[config.mk]
export PLATFORM = ihp-sg13g2
export DESIGN_NAME = i2s_tx_master
export DESIGN_NICKNAME = d
export VERILOG_FILES = /design/src/rtl/i2s_tx_master.sv
export SDC_FILE = /design/constraint.sdc
export NUM_CORES = 1
export LEC_CHECK = 0
export BUFFER_PORTS_ARGS = -buffer_cell sg13g2_buf_2
export CAP_MARGIN = 10
export CORE_UTILIZATION = 43
export DETAILED_ROUTE_END_ITERATION = 7
export HOLD_SLACK_MARGIN = 0.05
export PLACE_DENSITY = 0.69
export SYNTH_ARGS = -nofsm -noshare
export SYNTH_HDL_FRONTEND = slang
export SYNTH_SLANG_ARGS = --single-unit
export TNS_END_PERCENT = 50
[constraint.sdc]
create_clock -name clk_i -period 3.6 [get_ports clk_i]
set_input_delay 0.72 -clock clk_i [delete_from_list [all_inputs] [get_ports clk_i]]
set_output_delay 0.72 -clock clk_i [all_outputs]
set_load 0.1 [all_outputs]
[src/rtl/i2s_tx_master.sv]
`default_nettype none
// ============================================================================
// Module   : i2s_tx_master
// Purpose  : Philips I2S transmitter/bus master; generates sclk/ws, serialises L/R PCM.
//            Optional I2S_TX_UNDERRUN_REPEAT_EN: on underrun retransmit previous pair.
// Revision : 1.0  initial release
// ============================================================================
module i2s_tx_master #(
    parameter int WIDTH     = 16,
    parameter int SLOT_BITS = 32,
    parameter int CLK_DIV   = 4
) (
    input  logic             clk_i,
    input  logic             rst_i,
    input  logic             enable_i,
    input  logic [WIDTH-1:0] leftChan_i,
    input  logic [WIDTH-1:0] rightChan_i,
    input  logic             sampleValid_i,
    output logic             sampleReady_o,
    output logic             sclk_o,
    output logic             ws_o,
    output logic             sdata_o,
    output logic             pktI2STxLoaded_o,
    output logic             underrun_o
);

    localparam int FB_W  = $clog2(2 * SLOT_BITS);
    localparam int DIV_W = (CLK_DIV > 1) ? $clog2(CLK_DIV) : 1;

    localparam logic [1:0] S_IDLE  = 2'd0;
    localparam logic [1:0] S_RUN   = 2'd1;
    localparam logic [1:0] S_DRAIN = 2'd2;

    logic [1:0]       r_state;
    logic [1:0]       w_state_next;
    logic             w_running;
    logic             w_draining;
    logic             w_idle_start;

    logic [DIV_W-1:0] r_div_cnt;
    logic             r_sclk;
    logic [FB_W-1:0]  r_frame_bit;
    logic             r_ws;
    logic             r_sdata;
    logic [WIDTH-1:0] r_left;
    logic [WIDTH-1:0] r_right;
    logic [WIDTH-1:0] r_hold_left;
    logic [WIDTH-1:0] r_hold_right;
    logic             r_hold_full;
    logic             r_ready;
    logic             r_loaded;
    logic             r_underrun;

    logic             w_wrap;
    logic             w_fall;
    logic             w_frame_last;
    logic             w_stop;
    logic             w_frame_start;
    logic [FB_W-1:0]  w_next_bit;
    logic             w_next_ws;
    logic [FB_W-1:0]  w_slot_bit;
    logic [WIDTH-1:0] w_chan;
    logic [WIDTH-1:0] w_hit;
    logic             w_next_sdata;
    logic             w_accept;
    logic             w_transfer;
    logic             w_hold_full_next;

    // ---------------- FSM: state register ----------------
    always_ff @(posedge clk_i) begin
        if (rst_i) begin
            r_state <= S_IDLE;
        end else begin
            r_state <= w_state_next;
        end
    end

    // ---------------- FSM: next state ----------------
    always_comb begin
        w_state_next = r_state;
        case (r_state)
            S_IDLE:  if (enable_i) w_state_next = S_RUN;
            S_RUN:   if (!enable_i) w_state_next = S_DRAIN;
            S_DRAIN: begin
                if (enable_i) begin
                    w_state_next = S_RUN;
                end else if (w_stop) begin
                    w_state_next = S_IDLE;
                end
            end
            default: w_state_next = S_IDLE;
        endcase
    end

    // ---------------- FSM: outputs ----------------
    always_comb begin
        w_running    = 1'b0;
        w_draining   = 1'b0;
        w_idle_start = 1'b0;
        case (r_state)
            S_IDLE:  w_idle_start = enable_i;
            S_RUN:   w_running    = 1'b1;
            S_DRAIN: begin
                w_running  = 1'b1;
                w_draining = 1'b1;
            end
            default: w_running = 1'b0;
        endcase
    end

    // ---------------- Timing and bit selection ----------------
    assign w_wrap        = w_running && (r_div_cnt == DIV_W'(CLK_DIV - 1));
    assign w_fall        = w_wrap && r_sclk;
    assign w_frame_last  = (r_frame_bit == FB_W'(2 * SLOT_BITS - 1));
    // Draining ends on the fall that would begin a new frame
    assign w_stop        = w_fall && w_frame_last && w_draining && !enable_i;
    assign w_frame_start = w_idle_start || (w_fall && w_frame_last && !w_stop);

    assign w_next_bit = w_frame_last ? '0 : r_frame_bit + 1'b1;
    assign w_next_ws  = (w_next_bit >= FB_W'(SLOT_BITS));
    assign w_slot_bit = w_next_ws ? (w_next_bit - FB_W'(SLOT_BITS)) : w_next_bit;
    assign w_chan     = w_next_ws ? r_right : r_left;

    // Slot bit k (1..WIDTH) carries chan[WIDTH-k]; bit 0 is the I2S delay bit
    generate
        for (genvar k = 1; k <= WIDTH; k++) begin : g_sdata_sel
            assign w_hit[k-1] = (w_slot_bit == FB_W'(k)) & w_chan[WIDTH-k];
        end
    endgenerate
    assign w_next_sdata = |w_hit;

    assign w_accept         = sampleValid_i && r_ready;
    assign w_transfer       = w_frame_start && r_hold_full;
    assign w_hold_full_next = w_accept ? 1'b1 : (w_transfer ? 1'b0 : r_hold_full);

    // ---------------- Datapath ----------------
    always_ff @(posedge clk_i) begin
        if (rst_i) begin
            r_div_cnt    <= '0;
            r_sclk       <= 1'b0;
            r_frame_bit  <= '0;
            r_ws         <= 1'b0;
            r_sdata      <= 1'b0;
            r_left       <= '0;
            r_right      <= '0;
            r_hold_left  <= '0;
            r_hold_right <= '0;
            r_hold_full  <= 1'b0;
            r_ready      <= 1'b0;
            r_loaded     <= 1'b0;
            r_underrun   <= 1'b0;
        end else begin
            if (!w_running || w_stop) begin
                r_div_cnt   <= '0;
                r_sclk      <= 1'b0;
                r_frame_bit <= '0;
                r_ws        <= 1'b0;
                r_sdata     <= 1'b0;
            end else begin
                r_div_cnt <= w_wrap ? '0 : r_div_cnt + 1'b1;
                if (w_wrap) begin
                    r_sclk <= ~r_sclk;
                end
                if (w_fall) begin
                    r_frame_bit <= w_next_bit;
                    r_ws        <= w_next_ws;
                    r_sdata     <= w_next_sdata;
                end
            end

            if (w_frame_start) begin
                if (r_hold_full) begin
                    r_left  <= r_hold_left;
                    r_right <= r_hold_right;
                end else begin
`ifdef I2S_TX_UNDERRUN_REPEAT_EN
                    r_left  <= r_left;
                    r_right <= r_right;
`else
                    r_left  <= '0;
                    r_right <= '0;
`endif
                end
            end

            if (w_accept) begin
                r_hold_left  <= leftChan_i;
                r_hold_right <= rightChan_i;
            end
            r_hold_full <= w_hold_full_next;
            r_ready     <= !w_hold_full_next;
            r_loaded    <= w_transfer;
            r_underrun  <= w_frame_start && !r_hold_full;
        end
    end

    assign sampleReady_o    = r_ready;
    assign sclk_o           = r_sclk;
    assign ws_o             = r_ws;
    assign sdata_o          = r_sdata;
    assign pktI2STxLoaded_o = r_loaded;
    assign underrun_o       = r_underrun;

endmodule
`default_nettype wire
==> summary.txt <==
Period utilization = 53.26%
Gr ovfl total = 0
Seq/Total Area, Yosys = 58.33%
Port bufs = 41
Pins over their fanout limit = 1
Hold path start = r_hold_full$_SDFF_PP0_
Post-synth cell types = 27
Peak Freq = 521.5 MHz
Multi-input logic area = 2380 um2
Max-slew violations = 0
Post-route insts no fill = 542
Pre-CTS setup slack = 1649 ps
Final setup fails = 0
Tmin final = 1917 ps
Flop pwr share = 66.4%
Clock Tree Root = buf_4
Switch share = 14.61%
PwrDens = 231.2 nW/um2
WL Metal3 = 4.251 mm
HP Class = register to register
First-pass GRT wire length = 17.57 mm
Clock buffer depth = 2
Final WS setup = 1683 ps
Failing checks = max-fanout violations
Vias = 2803
Gpl congestion = 0.4867
Fin. Hold Viols = 0
Nets = 580
Pint = 1.588 mW
WHS Path Cells = 1
Post-synthesis register bit count = 80
Routed WL = 10.53 mm
Setup crit start kind = register
Post-cts hold buffer count = 0
Initial antenna violation count = 0
Comb pwr share = 4.1%
Area delta synth->final = 19.77%
Num CTS Buffers = 17
Maximum fanout along the worst path = 8
Gr usage total = 5.954%
Vias in the first global route = 2975
Relative slew slack = 89.36%
CTS resizes = 0
Tap cells = 0
Clock Latency Late Sink = 330 ps
WS Path Type = register to register
Wire length on Metal2 = 5.984 mm
Initial Util = 44.68%
DPL Wire Length = 8.345 mm
Worst path slowest cell = nand4_1
Post-route ant nets = 0
DRC viols = 0
Pin count of the biggest net entering global routing = 17
# IOs = 42
Synth Instances = 400
Setup crit start = r_frame_bit[2]$_SDFFE_PP0P_
Switching pwr = 271.8 uW
Vias per Instance = 5.172
Mapped Area = 6719 um2
Synthesis Warnings = 1
Area of all placed cells without fillers = 8047 um2
Reg2reg start = r_frame_bit[2]$_SDFFE_PP0P_
Die Width = 160 um
Crit path DAT = 2110 ps
Sum Neg Setup Slack = 0 ps
Chip height = 160 um
Post-CTS setup buffers = 0
Max-cap violation count = 0
FF/Latch Area = 3919 um2
Peak VDD IR = 2287 uV
Critical Path RT = 3790 ps
DRT Pass-1 Iters = 4
Worst-margin pin slew = 266.9 ps
P_leak = 461.3 nW
Antenna Cells = 0
Routed len/inst = 19.43 um
Fill cells = 896
Avg Synthesized Cell Area = 16.80 um2
Placed cell area = 7655 um2
Share of cells above drive strength 1 = 10.70%
DIE AREA = 25600 um2
Outcome = finished, violations left
Htree depth = 4
Crit. End Element = register
RSZ-0062 raised after global routing = false
Layout Skew = 5.334 ps
Reg clk slew, reported paths = 30 ps
WL Metal4 = 298 um
Initial DRC count = 99
Placed insts = 525
Critical path cell sequence = and4_1 > nand4_1 > o21ai_1 > nand4_1 > buf_1 > buf_1 > o21ai_1
R2R depth = 7
Clock share of power = 29.5%
Row count = 32
CTS tree = done
Core Box Area = 15040 um2
Crit-path max cell delay = 290 ps
Sink Count = 80
==> cell usage in the layout (no fill, tap or decap), drive strengths merged, types with 3 or more instances in the layout <==
cell type,netlist,layout
nor2,13,13
nand4,3,3
mux2,9,9
tiehi,1,80
dfrbpq,80,80
xnor2,9,9
and2,5,5
a21oi,38,38
nor4,5,5
nor3,5,5
a221oi,3,3
nand2b,4,4
buf,22,85
nor2b,3,3
o21ai,38,38
inv,38,38
nand2,110,110
a22oi,4,4
==> synthesized netlist by cell type (all sizes together) <==
library cell	instances	area share [%]
nor2	13	1.4
buf	22	3.1
xnor2	9	1.9
and2	5	0.68
nand2	110	12
and4	1	0.22
nor4	5	0.81
tiehi	1	0.11
a21o	1	0.19
o21ai	38	5.1
inv	38	3.1
a221oi	3	0.65
or2	2	0.27
nand4	3	0.49
and3	2	0.38
a21oi	38	5.1
nor2b	3	0.41
a22oi	4	0.65
nand2b	4	0.54
mux2	9	2.4
nor3	5	0.68
dfrbpq	80	58
xor2	2	0.43
mux4	2	1.1
==> sequential cells by signal, summed over array words and instances (netlist names) <==
register,cells
r_hold_left,16
r_div_cnt,2
sclk_o,1
underrun_o,1
r_left,16
sampleReady_o,1
pktI2STxLoaded_o,1
r_state,2
r_right,16
r_frame_bit,6
r_hold_full,1
r_hold_right,16
sdata_o,1
==> worst max-delay path: cells and delay by family, from the launching register on <==
kind | cells | cell delay (ps)
flip-flops | 1 | 270
buffers and inverters | 2 | 380
AND/OR/NAND/NOR | 3 | 780
AO/OA/AOI/OAI | 2 | 340
==> cell type report <==
cell class	instances	share of cell area [%]
Sequential cell	80	48.70
Multi-Input combinational cell	259	29.58
Inverter	38	2.570
Timing Repair Buffer	68	7.057
Tie cell	80	7.215
Clock buffer	17	4.870
==> power groups by stage <==
stage / Combinational (mW) / Sequential, mW / Clock, mW
5_1_grt: 0.0868 / 1.24 / 0.600
3_5_place_dp: 0.0749 / 1.25 / 0
4_1_cts: 0.0752 / 1.24 / 0.564
2_1_floorplan: 0.0431 / 1.25 / 0
3_3_place_gp: 0.0734 / 1.25 / 0
6_report: 0.0756 / 1.24 / 0.549
==> metal layers <==
| layer | vias up | share of wire, % | global-route usage [%] |
|---|---|---|---|
| Metal5 | - | 0 | 0 |
| Metal4 | 0 | 2.8 | 0 |
| Metal3 | 40 | 40 | 8.990 |
| Metal2 | 1184 | 57 | 15.62 |
| Metal1 | 1579 | - | - |
==> path summary, 6_finish.rpt <==
check	to	slack, ps
worst max-delay path	r_left[0]$_SDFFE_PP0P_	1680
worst max register to register	r_left[0]$_SDFFE_PP0P_	1680
worst min register to register	underrun_o$_SDFF_PP0_	280
worst min-delay path	underrun_o$_SDFF_PP0_	280
==> through the flow <==
stage                     power (mW)  hold slack, ps  utilization [%]
after floorplan                1.295           248.9                -
after global placement         1.321           269.1            50.90
after detailed placement       1.323           271.7            50.90
after CTS                      1.876           282.1            53.51
after global routing           1.924           297.9            53.51
final                          1.860           279.8            53.51
==> cells by family (layout without fill, tap and decap cells) <==
logic type             after synthesis  after routing  synth area share (%)
XOR/XNOR                            11             11                 2.377
other                                1             80                0.1080
flip-flops                          80             80                 58.33
buffers and inverters               60            123                 6.130
multiplexers                        11             11                 3.565
AND/OR/NAND/NOR                    153            153                 17.74
AO/OA/AOI/OAI                       84             84                 11.75
(Power assumes the default switching activity.)
